## src/rtl/seq_divider.sv

```systemverilog
// Multi-cycle restoring divider (DIV/DIVU): one quotient bit per clock, sign fix-up
// in a final cycle, results returned through a start/busy/done handshake.

module CarryLookaheadAdder_4bit (
  input  logic [3:0] a,
  input  logic [3:0] b,
  input  logic       cin,
  output logic [3:0] s,
  output logic       cout
);
  logic [3:0] g, p;
  logic [4:0] c;
  assign g = a & b;
  assign p = a ^ b;
  assign c[0] = cin;
  assign c[1] = g[0] | (p[0] & c[0]);
  assign c[2] = g[1] | (p[1] & g[0]) | (p[1] & p[0] & c[0]);
  assign c[3] = g[2] | (p[2] & g[1]) | (p[2] & p[1] & g[0]) | (p[2] & p[1] & p[0] & c[0]);
  assign c[4] = g[3] | (p[3] & g[2]) | (p[3] & p[2] & g[1]) | (p[3] & p[2] & p[1] & g[0])
              | (p[3] & p[2] & p[1] & p[0] & c[0]);
  assign s    = p ^ c[3:0];
  assign cout = c[4];
endmodule

module PartialFullAdder (
  input  logic a,
  input  logic b,
  input  logic cin,
  output logic s,
  output logic p,
  output logic g
);
  assign p = a ^ b;
  assign g = a & b;
  assign s = p ^ cin;
endmodule

module cla_chain #(
  parameter int WIDTH = 32
) (
  input  logic [WIDTH-1:0] a,
  input  logic [WIDTH-1:0] b,
  input  logic             cin,
  output logic [WIDTH-1:0] sum,
  output logic             cout
);
  localparam int N = WIDTH / 4;
  logic [N:0] c;
  assign c[0] = cin;
  for (genvar i = 0; i < N; i++) begin : g_blk
    CarryLookaheadAdder_4bit u_cla (
      .a(a[4*i +: 4]), .b(b[4*i +: 4]), .cin(c[i]), .s(sum[4*i +: 4]), .cout(c[i+1])
    );
  end
  assign cout = c[N];
endmodule

module seq_divider #(
  parameter int WIDTH = 32
) (
  input  logic             CLK,
  input  logic             RST_N,
  input  logic             Start,
  input  logic             Signed,
  input  logic [WIDTH-1:0] Dividend,
  input  logic [WIDTH-1:0] Divisor,
  output logic [WIDTH-1:0] Quotient,
  output logic [WIDTH-1:0] Remainder,
  output logic             Busy,
  output logic             Done,
  output logic             DivZero
);
  typedef enum logic [1:0] {IDLE, RUN, FIX, DONE} state_t;
  localparam logic [5:0] LAST = 6'(WIDTH - 1);

  state_t           state;
  logic             sgn, dvd_neg, dvs_neg;
  logic [WIDTH-1:0] quo, dvs;
  logic [WIDTH:0]   rem;
  logic [5:0]       cnt;

  // trial subtraction: rem_sh + ~dvs + 1, top bit through a partial full adder
  logic [WIDTH:0]   rem_sh, trial;
  logic             lo_co, pfa_s, pfa_p, pfa_g, trial_co;
  assign rem_sh = {rem[WIDTH-1:0], quo[WIDTH-1]};

  cla_chain #(.WIDTH(WIDTH)) u_trial (
    .a(rem_sh[WIDTH-1:0]), .b(~dvs), .cin(1'b1), .sum(trial[WIDTH-1:0]), .cout(lo_co)
  );
  PartialFullAdder u_top (
    .a(rem_sh[WIDTH]), .b(1'b1), .cin(lo_co), .s(pfa_s), .p(pfa_p), .g(pfa_g)
  );
  assign trial[WIDTH] = pfa_s;
  assign trial_co     = pfa_g | (pfa_p & lo_co);

  // negation chains shared between operand magnitudes (at Start) and sign fix-up (in FIX)
  logic [WIDTH-1:0] na_in, nb_in, neg_a, neg_b;
  logic             na_co, nb_co;
  assign na_in = (state == FIX) ? quo : Dividend;
  assign nb_in = (state == FIX) ? rem[WIDTH-1:0] : Divisor;

  cla_chain #(.WIDTH(WIDTH)) u_neg_a (
    .a(~na_in), .b('0), .cin(1'b1), .sum(neg_a), .cout(na_co)
  );
  cla_chain #(.WIDTH(WIDTH)) u_neg_b (
    .a(~nb_in), .b('0), .cin(1'b1), .sum(neg_b), .cout(nb_co)
  );

  logic [WIDTH-1:0] dvd_mag, dvs_mag, q_fix, r_fix;
  assign dvd_mag = (Signed && Dividend[WIDTH-1]) ? neg_a : Dividend;
  assign dvs_mag = (Signed && Divisor[WIDTH-1])  ? neg_b : Divisor;
  assign q_fix   = (sgn && (dvd_neg ^ dvs_neg)) ? neg_a : quo;
  assign r_fix   = (sgn && dvd_neg) ? neg_b : rem[WIDTH-1:0];

  // rem[WIDTH] is always 0 after a restoring step; carry-outs of the negators are don't-care
  logic unused;
  assign unused = ^{rem[WIDTH], na_co, nb_co};

  always_ff @(posedge CLK or negedge RST_N) begin
    if (!RST_N) begin
      state     <= IDLE;
      sgn       <= 1'b0;
      dvd_neg   <= 1'b0;
      dvs_neg   <= 1'b0;
      quo       <= '0;
      dvs       <= '0;
      rem       <= '0;
      cnt       <= '0;
      Quotient  <= '0;
      Remainder <= '0;
      Busy      <= 1'b0;
      Done      <= 1'b0;
      DivZero   <= 1'b0;
    end else begin
      case (state)
        IDLE, DONE: begin
          Done <= 1'b0;
          if (Start) begin
            sgn     <= Signed;
            dvd_neg <= Signed & Dividend[WIDTH-1];
            dvs_neg <= Signed & Divisor[WIDTH-1];
            quo     <= dvd_mag;
            dvs     <= dvs_mag;
            rem     <= '0;
            cnt     <= '0;
            if (Divisor == '0) begin
              state     <= DONE;
              Done      <= 1'b1;
              Quotient  <= '1;
              Remainder <= Dividend;
              DivZero   <= 1'b1;
            end else begin
              state <= RUN;
              Busy  <= 1'b1;
            end
          end else begin
            state <= IDLE;
          end
        end
        RUN: begin
          quo <= {quo[WIDTH-2:0], trial_co};
          rem <= trial_co ? trial : rem_sh;
          cnt <= cnt + 6'd1;
          if (cnt == LAST) state <= FIX;
        end
        FIX: begin
          Quotient  <= q_fix;
          Remainder <= r_fix;
          DivZero   <= 1'b0;
          Busy      <= 1'b0;
          Done      <= 1'b1;
          state     <= DONE;
        end
        default: state <= IDLE;
      endcase
    end
  end
endmodule

```

## config.mk

```make
export PLATFORM = asap7
export DESIGN_NAME = seq_divider
export DESIGN_NICKNAME = d
export VERILOG_FILES = /design/src/rtl/seq_divider.sv
export SDC_FILE = /design/constraint.sdc
export NUM_CORES = 1
export LEC_CHECK = 0
export BUFFER_PORTS_ARGS = -buffer_cell BUFx2_ASAP7_75t_R
export CORE_MARGIN = 3
export CORE_UTILIZATION = 61
export CORNER = TC
export CTS_BUF_LIST = BUFx16f_ASAP7_75t_R
export DETAILED_ROUTE_END_ITERATION = 10
export PLACE_DENSITY = 0.85
export SLEW_MARGIN = 40
export SYNTH_ARGS = -nofsm -noshare
export SYNTH_HDL_FRONTEND = slang
export SYNTH_SLANG_ARGS = --single-unit
```

## constraint.sdc

```tcl
# times in ps, capacitances in fF
create_clock -name CLK -period 727 [get_ports CLK]
set_input_delay 181.75 -clock CLK [delete_from_list [all_inputs] [get_ports CLK]]
set_output_delay 181.75 -clock CLK [all_outputs]
set_load 5 [all_outputs]
```

## After elaboration in Yosys (flattened, before gate mapping)

Index checks and enable logic that the tools add are counted.
W data, S select, Z words.

- Bits in registers: 174
- Bits in latches: 0
- Memory bits (writable): 0
- Bits in read-only memories: 0
- Output and inout port bits: 67
- Memories: 0

- $add $sub $neg: 1
- Multiply operators: 0
- Div/mod/pow operators: 0
- $lt $le $gt $ge: 0
- Eq/ne operators: 8
- Shifts and indexed selects: 0
- Mux-type cells: 32
- Bitwise gates (word level): 397
- Reductions and logical operators: 13

Operators by type and width:

| operator | count |
|---|---|
| $mux W32 | 13 |
| $and A1 B1 Y1 | 271 |
| $pmux W32 S2 | 4 |
| $xor A4 B4 Y4 | 32 |
| $not A32 Y32 | 3 |
| $or A1 B1 Y1 | 81 |
| $and A4 B4 Y4 | 8 |
| $logic_not A32 Y1 | 1 |
| $pmux W6 S2 | 1 |
| $ne A2 B2 Y1 const B | 4 |
| $add A6 B1 Y6 const B | 1 |
| $eq A6 B5 Y1 const B | 1 |
| $mux W1 | 6 |
| $mux W2 | 3 |
| $mux W6 | 1 |
| $pmux W1 S2 | 3 |
| $pmux W2 S3 | 1 |
| $reduce_and A3 Y1 | 2 |
| $eq A2 B2 Y1 const B | 2 |
| $logic_and A1 B1 Y1 | 4 |
| $reduce_and A2 Y1 | 2 |
| $reduce_bool A2 Y1 | 2 |
| $eq A2 B1 Y1 const B | 1 |
| $logic_not A2 Y1 | 1 |
| 3 further kinds | 3 |

## Longest topological paths before layout

Gate-level depths: netlist of run 1.

- Depth in word-level cells: 25
- Mapped depth: 18

## Cells and area by module

From an unflattened synthesis of run 1, not the netlist that was laid out.

- Cells, all modules: 1464
- Area, all modules: 194.235 um2

By module, submodules not included:

| module | times used | cells each | area each (um2) |
|---|---|---|---|
| seq_divider | 1 | 1149 | 154.373 |
| CarryLookaheadAdder_4bit (u_neg_a.g_blk[7].u_cla ...) | 17 | 13 | 1.648 |
| CarryLookaheadAdder_4bit (u_neg_a.g_blk[0].u_cla ...) | 7 | 13 | 1.633 |
| PartialFullAdder | 1 | 3 | 0.423 |

## Worst setup path before layout of run 1

OpenSTA, ideal clock, no wires.

- Path kind: input to register
- From: in Divisor[1]
- To: reg dvs[31]
- Setup time: 8.4 ps
- Data arrival time: 581.3 ps
- Required time: 718.6 ps
- Setup slack: 137.3 ps
- Cell stages on the path: 12
- Cells stage by stage: INVx1 OA211x2 OA211x2 AND4x2 AND4x1 BUFx6f AND5x2 AND5x2 AND3x1 XNOR2x2 OA211x2 OA21x2

- Cells in the longest elaborated chain, start to end: 13

RTL lines:

| element | line | source |
|---|---|---|
| start, declared | 66 | `input logic [WIDTH-1:0] Divisor,` |
| $mux W32 | 100 | `assign nb_in = (state == FIX) ? rem[WIDTH-1:0] : Divisor;` |
| $not A32 Y32 | 106 | `.a(~nb_in), .b('0), .cin(1'b1), .sum(neg_b), .cout(nb_co)` |
| $and A1 B1 Y1 | - |  |
| $and A1 B1 Y1 (7 in series) | 20 | `\| (p[3] & p[2] & p[1] & p[0] & c[0]);` |
| $and A1 B1 Y1 | 18 | `assign c[3] = g[2] \| (p[2] & g[1]) \| (p[2] & p[1] & g[0]) \| (p[2] & p[1] & p[0] & c[0]);` |
| $xor A4 B4 Y4 | 21 | `assign s = p ^ c[3:0];` |
| $mux W32 | 111 | `assign dvs_mag = (Signed && Divisor[WIDTH-1]) ? neg_b : Divisor;` |
| end signal, assigned | 143 | `dvs <= dvs_mag;` |
| end, declared | 78 | `logic [WIDTH-1:0] quo, dvs;` |

Every way passes these cells.
A chain may end at the register's enable or synchronous reset.

## Worst setup path after layout of run 1

- From: reg state[0]
- To: reg dvs[31]

- Cells in the longest elaborated chain, start to end: 15
- Elaborated cells between the ends (all ways): 39
- Those cells by class: 2 x eq/ne; 2 x mux; 32 x bitwise; 3 x reduce/logical

RTL lines:

| element | line | source |
|---|---|---|
| start, declared | 76 | `state_t state;` |
| start signal, assigned | 121 | `state <= IDLE;` |
| start signal, assigned | 147 | `state <= DONE;` |
| start signal, assigned | 153 | `state <= RUN;` |
| $eq A2 B2 Y1 | 100 |  |
| $mux W32 | 100 |  |
| $not A32 Y32 | 106 |  |
| $and A1 B1 Y1 (on tied branches) (2 in series) | - |  |
| $and A1 B1 Y1 (7 in series) | 20 |  |
| $and A1 B1 Y1 | 18 |  |
| $xor A4 B4 Y4 | 21 |  |
| $mux W32 | 111 |  |

Parallel ways exist; a longest one is shown, timed or not.

==> results of run 1 <==
per-stage QoR:
| step | util (%) | power [mW] |
|---|---|---|
| floorplan | - | 1.90 |
| global placement | 67.0 | 2.06 |
| detailed placement | 67.3 | 2.08 |
| CTS | 69.4 | 2.38 |
| global route | 69.7 | 2.48 |
| finish | 69.7 | 2.41 |
synthesized netlist by cell type, drive strengths merged, types with 26 or more instances:
cell | n | share of area (%)
INV | 212 | 4.6
AND3 | 97 | 4.2
AOI21 | 55 | 3.2
BUF | 114 | 4.5
OA211 | 38 | 2.2
XNOR2 | 84 | 6.6
NOR2 | 35 | 1.5
AO221 | 40 | 2.9
AO21 | 133 | 5.7
NAND2 | 79 | 3.4
OA222 | 26 | 2.2
OR3 | 45 | 1.9
DFFASRHQN | 174 | 32
AND2 | 109 | 4.7
OA21 | 94 | 4.7
cells in the final DEF, fill, tap and decap left out, drive strengths merged, types with 45 or more instances in the layout:
master     count
DFFASRHQN    174
OR3           45
XNOR2         84
AND3          97
NAND2         79
AO21         133
OA21          94
AOI21         55
AND2         109
INV          226
TIEHI        174
BUF          178
logic make-up after synthesis:
group / synth area share [%]
other cells: 0.0215
flops: 32.5
fa+ha+maj: 2.53
buf+inv: 9.11
compound gates: 28.8
xor+xnor: 8.38
simple gates: 18.7
sequential cells by signal, summed over array words and instances (netlist names):
name       flops
DivZero        1
Quotient      32
rem           32
Done           1
Busy           1
cnt            6
state          2
quo           32
dvs_neg        1
Remainder     32
dvs           32
sgn            1
dvd_neg        1
power groups by stage:
stage	clock, mW	sequential (mW)	combinational [mW]
6_report	0.296	0.646	1.47
5_1_grt	0.305	0.655	1.52
4_1_cts	0.296	0.643	1.44
3_5_place_dp	0	0.649	1.44
3_3_place_gp	0	0.645	1.41
2_1_floorplan	0	0.601	1.30
per-layer routing:
metal / global-route usage (%) / up-vias
M7: 0 / -
M6: 0 / 0
M2: 24.1 / 8706
M3: 21.8 / 1704
M1: - / 5703
M5: 3.08 / 0
M4: 3.41 / 164
final cells by class:
class,count,area [um2],share of cell area (%)
repair buffers,161,13.5,5.98
clock buffers,17,5.45,2.41
tie cells,174,7.61,3.37
clock inverters,15,1.40,0.620
multi-input cells,1051,119,52.5
well taps,132,3.85,1.70
flip-flops and latches,174,66.0,29.2
inverters,212,9.40,4.16
worst paths after layout:
check                               endpoint  slack (ps)  cells after the start         start
worst max-delay path                 dvs[31]          79                     12      state[0]
worst min-delay path            Quotient[24]          57                      1  Quotient[24]
worst max register to register       dvs[31]          79                     12      state[0]
worst min register to register  Quotient[24]          57                      1  Quotient[24]
max in group asynchronous             rem[0]         486                      3         RST_N
min in group asynchronous            quo[29]         120                      1         RST_N
==> results by group, run 1 <==
Route
  – Via count: 16.3k
  – Post-DR wirelength/cell: 2.79 um
  – Antenna Nets Post-Route: 0
  – DR top layer: M5
  – Detailed Route Iter0 Violations: roughly 480
  – Initial DRT Pass Iterations: 4
  – # DRC: 0
  – DRT M2 WL: 1640 um
  – Wire length on M4: slightly above 900 um
  – WL final: approximately 5400 um
  – M3 WL post-DR: about 2600 um
  – Post-DR vias/cell: between 8 and 9

Clocking
  – Post-CTS Setup Repair Bufs: 0
  – Worst-path clk slew: approximately 14 ps
  – Root Buffer: BUFx16f
  – CTS Hold Buffers Added: 0
  – Post-CTS sizing: 0
  – Worst skew pair latency: approximately 64 ps
  – H-tree depth: 4
  – # clock sinks: about 170
  – CTS Buf Count: 17
  – CTS tree: done
  – Max Root-Sink Buffers: 2

Power and ir drop
  – Sw Share: a little over two fifths
  – Sequential share of power: about 27%
  – Switching pwr: between 1 and 1.5 mW
  – Clock power frac: between 10 and 15%
  – Comb power frac: between 60% and 70%
  – P_int: 1.35 mW
  – Pwr Density: about 11000 nW/um2
  – Maximum VDD drop: about 4400 uV
  – Lkg Pwr: ~160 nW

Final layout
  – Fill count: between 1.5k and 2k
  – Finished Cell Area: 226 um2
  – Antenna diodes: 0
  – # nets final: around 1.9k
  – Non-Filler Instances: roughly 1.9k
  – Layout area overhead: 11.2%
  – Proportion of layout cells with a drive suffix above 1: a little over a third

Synthesis
  – Mapped Avg Cell Area: between 0.1 and 0.15 um2
  – Post-synthesis cell count: 1552
  – Yosys warns: 1
  – Mapped Area: slightly above 200 um2
  – Synth Flop Type: DFFASRHQNx1
  – #FFs+latches synth: between 150 and 200
  – Count of different cell masters after synthesis: between 40 and 50
  – Synth async-reset ratio: between 90% and 100%
  – Post-synthesis sequential area ratio: approximately a third

Timing
  – Endpoints failing setup: 0
  – Peak Freq: roughly 1500 MHz
  – Hold Slack: about 57 ps
  – Min Tclk post-route: approximately 650 ps
  – Setup TNS: 0 ps
  – Slew Limit Fails: 0
  – RSZ-0062 raised after global routing: no
  – Final worst slack: around 80 ps
  – Tcrit/Tclk final: about 89%
  – Setup Skew: between 8 and 9 ps
  – Max_slew headroom: 44.6%
  – Least-Margin Pin Slew: 177 ps
  – Final hold vios: 0

Global routing
  – Vias in the first global route: around 14k
  – Grt total ovfl: 0
  – First-pass GRT wire length: about 8100 um
  – GRT Total Usage: around 11%
  – Maximum number of pins on one net before global-route repair: 79

Worst setup path
  – Slowest library cell on the worst path: INVx1
  – CP max FO: 26
  – Critical path class: reg -> reg
  – CP Cell Sequence: BUFx6f > INVx1 > OA211x2 > OA211x2 > AND4x2 > AND4x1 > AND5x2 > AND5x2 > AND3x1 > XNOR2x2 > OA211x2 > OA21x2
  – WP buf/inv: 2
  – Cell mode on critical path: OA211x2
  – Crit-path max cell delay: roughly 72 ps
  – Startpoint type of the worst setup path: flop
  – WP data arrival: 700 ps
  – Crit. End Element: flop
  – Worst EP required: slightly below 800 ps
  – CP delay by family, top: simple AND/OR/NAND/NOR gates

Min path
  – Tightest Hold Check Type: reg -> reg

Run
  – MaxCap Viol Count: 0

Placed design
  – Dpl cell area: 218 um2
  – Pre-CTS setup slack: between 70 and 80 ps
  – PortBufs: 134
  – Routability Congestion: about 0.59
  – Final HPWL from detailed placement: 3980 um
  – Placed cell count: between 1.5k and 2k

Floorplanning
  – Die width: approximately 24 um
  – Row count: 66
  – Chip height: approximately 24 um
  – Die ar.: 588 um2
  – Core area: between 300 and 400 um2
  – Top Ports: 135
  – Starting Density: a little over three fifths

Status
  – Status: finished, final reports clean
No activity file was read; power rests on OpenSTA's default activity.
==> run 2: changes to the inputs <==
Settings changed: PLACE_DENSITY 0.85 to 0.83.
==> run 2 against run 1 <==
Cell count hardly changed. First-iteration DRC count rose by 0.21%. Flip-flop and latch count unchanged. Final area is 0.26% higher. Via count up 1.3%. Combinational power barely moved. Total power shrank 0.13%. Global-route usage barely moved. Critical path depth is the same. Utilization up 0.18 points. Clock-buffer cell count stayed put. Critical path type unchanged.
==> results by group, run 2 (synthesized netlist as in run 1, its figures left out) <==
Route
  – Initial DRT Pass Iterations: 4
  – Detailed Route Iter0 Violations: slightly below 500
  – Post-DR wirelength/cell: approximately 2.8 um
  – # DRC: 0
  – Antenna Nets Post-Route: 0
  – WL final: 5450 um
  – Via count: about 16k
  – Post-DR vias/cell: between 8 and 9

Clocking
  – CTS tree: done
  – H-tree depth: 4
  – # clock sinks: around 170
  – Post-CTS sizing: 0
  – CTS Buf Count: 17
  – Root Buffer: BUFx16f
  – Worst-path clk slew: ~15 ps
  – Worst skew pair latency: roughly 66 ps
  – Post-CTS Setup Repair Bufs: 0
  – Max Root-Sink Buffers: 2
  – CTS Hold Buffers Added: 0

Worst setup path
  – WP data arrival: roughly 680 ps
  – Startpoint type of the worst setup path: flop
  – CP Cell Sequence: INVx1 > BUFx3 > OR3x1 > AND4x1 > AND4x2 > AND4x1 > AND5x2 > AND5x2 > AND3x1 > XNOR2x2 > OA211x2 > OA21x2
  – RR Startpoint: state[0]
  – Reg2reg path depth: 12
  – CP max FO: 14
  – RR Endpoint: dvs[31]
  – Crit. path cell count: 12
  – Critical path class: reg -> reg
  – Crit. End Element: flop
  – Slowest library cell on the worst path: DFFASRHQNx1
  – WP buf/inv: 2
  – Worst EP required: approximately 800 ps
  – Crit-path max cell delay: ~99 ps
  – CP delay by family, top: simple AND/OR/NAND/NOR gates
  – R2r setup slk: ~98 ps

Power and ir drop
  – Lkg Pwr: 159 nW
  – Maximum VDD drop: 4080 uV
  – Pwr Density: between 10000 and 15000 nW/um2

Global routing
  – GRT Total Usage: a little over a tenth
  – Vias in the first global route: roughly 14k
  – First-pass GRT wire length: slightly above 8000 um
  – Maximum number of pins on one net before global-route repair: 94
  – Grt total ovfl: 0

Floorplanning
  – Die ar.: just under 600 um2
  – Die width: ~24 um
  – Chip height: 24.3 um
  – Top Ports: 135
  – Core area: between 300 and 400 um2
  – Starting Density: ~63%
  – Row count: 66

Placed design
  – Routability Congestion: around 0.6
  – Final HPWL from detailed placement: about 4000 um
  – PortBufs: approximately 130

Timing
  – Least-Margin Pin Slew: approximately 190 ps
  – Setup TNS: 0 ps
  – Setup Skew: about 9 ps
  – Max_slew headroom: 40.8%
  – Slew Limit Fails: 0
  – Final hold vios: 0
  – Min Tclk post-route: between 600 and 700 ps
  – RSZ-0062 raised after global routing: no
  – Endpoints failing setup: 0
  – Peak Freq: between 1500 and 2000 MHz
  – Hold Slack: between 50 and 60 ps
  – Tcrit/Tclk final: just under 90%

Final layout
  – Proportion of layout cells with a drive suffix above 1: a little over a third
  – Commonest non-fill, non-tap cell in the layout: INVx1
  – Layout area overhead: 11.4%
  – # nets final: 1881
  – Most frequent cells in the layout: INVx1 (210), DFFASRHQNx1 (174), TIEHIx1 (174), AO21x1 (133), BUFx2 (133)
  – Antenna diodes: 0

Min path
  – Min-delay src: Quotient[25]
  – WHS Path Cells: 1
  – Hold EP: Quotient[25]
  – Tightest Hold Check Type: reg -> reg

Run
  – MaxCap Viol Count: 0

Status
  – Status: finished, final reports clean
-- run 2: area by class of cell --
| class | instances | area (um2) |
|---|---|---|
| flip-flops and latches | 174 | 66.0 |
| clock inverters | 14 | 1.02 |
| repair buffers | 163 | 14.5 |
| multi-input cells | 1051 | 119 |
| inverters | 212 | 9.40 |
| tie cells | 174 | 7.61 |
| fillers | 1718 | 97.8 |
| clock buffers | 17 | 5.45 |
| well taps | 132 | 3.85 |
-- run 2: worst max path at each step --
| stage | startpoint | to | slack [ps] |
|---|---|---|---|
| 2_1_floorplan | Divisor[1] | dvs[31] | 137 |
| 3_3_place_gp | Divisor[1] | dvs[31] | 81 |
| 3_5_place_dp | Divisor[0] | dvs[31] | 79 |
| 4_1_cts | state[0] | dvs[31] | 110 |
| 5_1_grt | state[0] | dvs[31] | 91 |
| 6_report | state[0] | dvs[31] | 98 |
-- run 2: routing by layer --
metal / vias to the layer above / routed length [um] / global-route usage [%]
M5: 4 / 222 / 3.12
M4: 157 / 925 / 3.52
M3: 1663 / 2610 / 21.4
M2: 8950 / 1690 / 24.4
M1: 5710 / - / -
M6: 0 / 3 / 0
M7: - / 0 / 0
-- run 2: report_power, final --
group	internal (mW)	switching [mW]	leakage, nW
sequential	0.482	0.167	30.7
combinational	0.704	0.766	118
clock	0.167	0.124	9.77
total	1.35	1.06	159
-- run 2: stage by stage --
stage	utilization [%]	cells	cell area (um2)	total power, mW	setup WS (ps)
2_1_floorplan	-	1725	211	1.90	137
3_3_place_gp	67.0	1895	217	2.06	81.4
3_5_place_dp	67.3	1902	218	2.10	78.8
4_1_cts	69.3	1933	225	2.39	110
5_1_grt	69.8	1937	226	2.48	90.6
6_report	69.8	1937	226	2.41	98.2
==> run 3: changes to the inputs <==
Settings changed: RECOVER_POWER set to 50.
==> run 3 against run 2 <==
Non-clock buffer count unchanged. Fmax increased by 0.27%. Clock-buffer cell count unchanged. Worst hold slack got worse by 0.20 ps. Setup slack improved by 1.7 ps. Utilization decreased by 0.49 points. Sequential power about the same. Register-to-register slack improved by 2 ps. Largest cell class unchanged. Largest power group unchanged.
==> results by group, run 3 (synthesized netlist as in run 1, its figures left out) <==
Status
  – Status: finished, final reports clean

Placed design
  – Placed cell count: roughly 1.9k
  – Pre-CTS setup slack: between 70 and 80 ps
  – PortBufs: 134
  – Routability Congestion: about 0.6
  – Dpl cell area: about 220 um2
  – Final HPWL from detailed placement: ~4000 um

Timing
  – Min Tclk post-route: 627 ps
  – Endpoints failing setup: 0
  – Max_slew headroom: 35.6%
  – Peak Freq: ~1600 MHz
  – Final worst slack: about 100 ps
  – Tcrit/Tclk final: 86.3%
  – RSZ-0062 raised after global routing: no
  – Hold Slack: between 50 and 60 ps
  – Slew Limit Fails: 0
  – Setup TNS: 0 ps
  – Least-Margin Pin Slew: 206 ps
  – Setup Skew: roughly 9 ps
  – Final hold vios: 0

Route
  – Post-DR vias/cell: 8.51
  – Antenna Nets Post-Route: 0
  – WL final: between 5000 and 6000 um
  – Via count: approximately 16k
  – Initial DRT Pass Iterations: 4
  – # DRC: 0
  – Detailed Route Iter0 Violations: 470
  – Post-DR wirelength/cell: roughly 2.8 um

Min path
  – Tightest Hold Check Type: reg -> reg
  – Hold EP: Quotient[12]
  – WHS Path Cells: 1
  – Min-delay src: Quotient[12]

Global routing
  – First-pass GRT wire length: 8100 um
  – Maximum number of pins on one net before global-route repair: 94
  – GRT Total Usage: between 10% and 20%
  – Vias in the first global route: roughly 14k
  – Grt total ovfl: 0

Final layout
  – Fill count: 1728
  – # nets final: ~1.9k
  – Proportion of layout cells with a drive suffix above 1: between 30% and 40%
  – Layout area overhead: 10.7%
  – Most frequent cells in the layout: INVx1 (210), DFFASRHQNx1 (174), TIEHIx1 (174), BUFx2 (139), AO21x1 (133)
  – Antenna diodes: 0
  – Non-Filler Instances: 1937
  – Commonest non-fill, non-tap cell in the layout: INVx1
  – Finished Cell Area: roughly 220 um2

Floorplanning
  – Core area: ~320 um2
  – Top Ports: roughly 140
  – Chip height: approximately 24 um
  – Row count: 66
  – Starting Density: ~63%
  – Die width: approximately 24 um
  – Die ar.: slightly below 600 um2

Clocking
  – CTS Buf Count: 17
  – H-tree depth: 4
  – CTS Hold Buffers Added: 0
  – Root Buffer: BUFx16f
  – Post-CTS sizing: 0
  – Worst skew pair latency: approximately 66 ps
  – # clock sinks: between 150 and 200
  – Max Root-Sink Buffers: 2
  – CTS tree: done
  – Post-CTS Setup Repair Bufs: 0
  – Worst-path clk slew: roughly 14 ps

Worst setup path
  – R2r setup slk: between 90 and 100 ps
  – Reg2reg path depth: 12
  – CP max FO: 14
  – Startpoint type of the worst setup path: flop
  – Crit. End Element: flop
  – WP data arrival: 682 ps
  – RR Startpoint: state[0]
  – Critical path class: reg -> reg
  – RR Endpoint: dvs[31]
  – Worst EP required: roughly 780 ps

Power and ir drop
  – Maximum VDD drop: between 4000 and 5000 uV
  – Pwr Density: 10700 nW/um2
  – Lkg Pwr: ~160 nW

Run
  – MaxCap Viol Count: 0
## run 3: where the power goes
| group | total (mW) | switching [mW] | internal, mW | leakage [nW] |
|---|---|---|---|---|
| logic | 1.47 | 0.765 | 0.701 | 115 |
| registers | 0.649 | 0.167 | 0.482 | 30.7 |
| clock network | 0.291 | 0.124 | 0.167 | 9.77 |
## run 3: cell type report
cell class / instances / area, um2 / share of cell area (%)
clock inverter: 14 / 1.02 / 0.454
tie: 174 / 7.61 / 3.38
tap: 132 / 3.85 / 1.71
sequential: 174 / 66.0 / 29.3
inverter: 212 / 9.40 / 4.18
timing repair buffer: 163 / 12.9 / 5.74
multi-input combinational: 1051 / 119 / 52.8
clock buffer: 17 / 5.45 / 2.42
## run 3: critical path, stage by stage (launching register included)
cell	delay, ps
DFFASRHQNx1	100
INVx1	52
BUFx3	44
OR3x1	24
AND4x1	29
AND4x2	46
AND4x1	65
AND5x2	66
AND5x2	54
AND3x1	35
XNOR2x2	37
OA211x2	31
OA21x2	24
## run 3: worst max path at each step
| stage | from | endpoint | cells past startpoint |
|---|---|---|---|
| final | state[0] | dvs[31] | 12 |
| after floorplan | Divisor[1] | dvs[31] | 12 |
| after global routing | state[0] | dvs[31] | 12 |
| after detailed placement | Divisor[0] | dvs[31] | 12 |
| after CTS | state[0] | dvs[31] | 12 |
| after global placement | Divisor[1] | dvs[31] | 12 |
## run 3: through the flow
| stage | power (mW) | utilization [%] |
|---|---|---|
| global placement | 2.06 | 67.0 |
| floorplan | 1.90 | - |
| finish | 2.41 | 69.4 |
| detailed placement | 2.10 | 67.3 |
| CTS | 2.39 | 69.3 |
| global route | 2.48 | 69.4 |
## run 3: layer usage
layer	up-vias	wire, um	track usage [%]
M1	5710	-	-
M2	8939	1670	24.4
M3	1679	2610	21.4
M4	157	937	3.52
M5	5	226	3.12
M6	0	8	0
M7	-	0	0
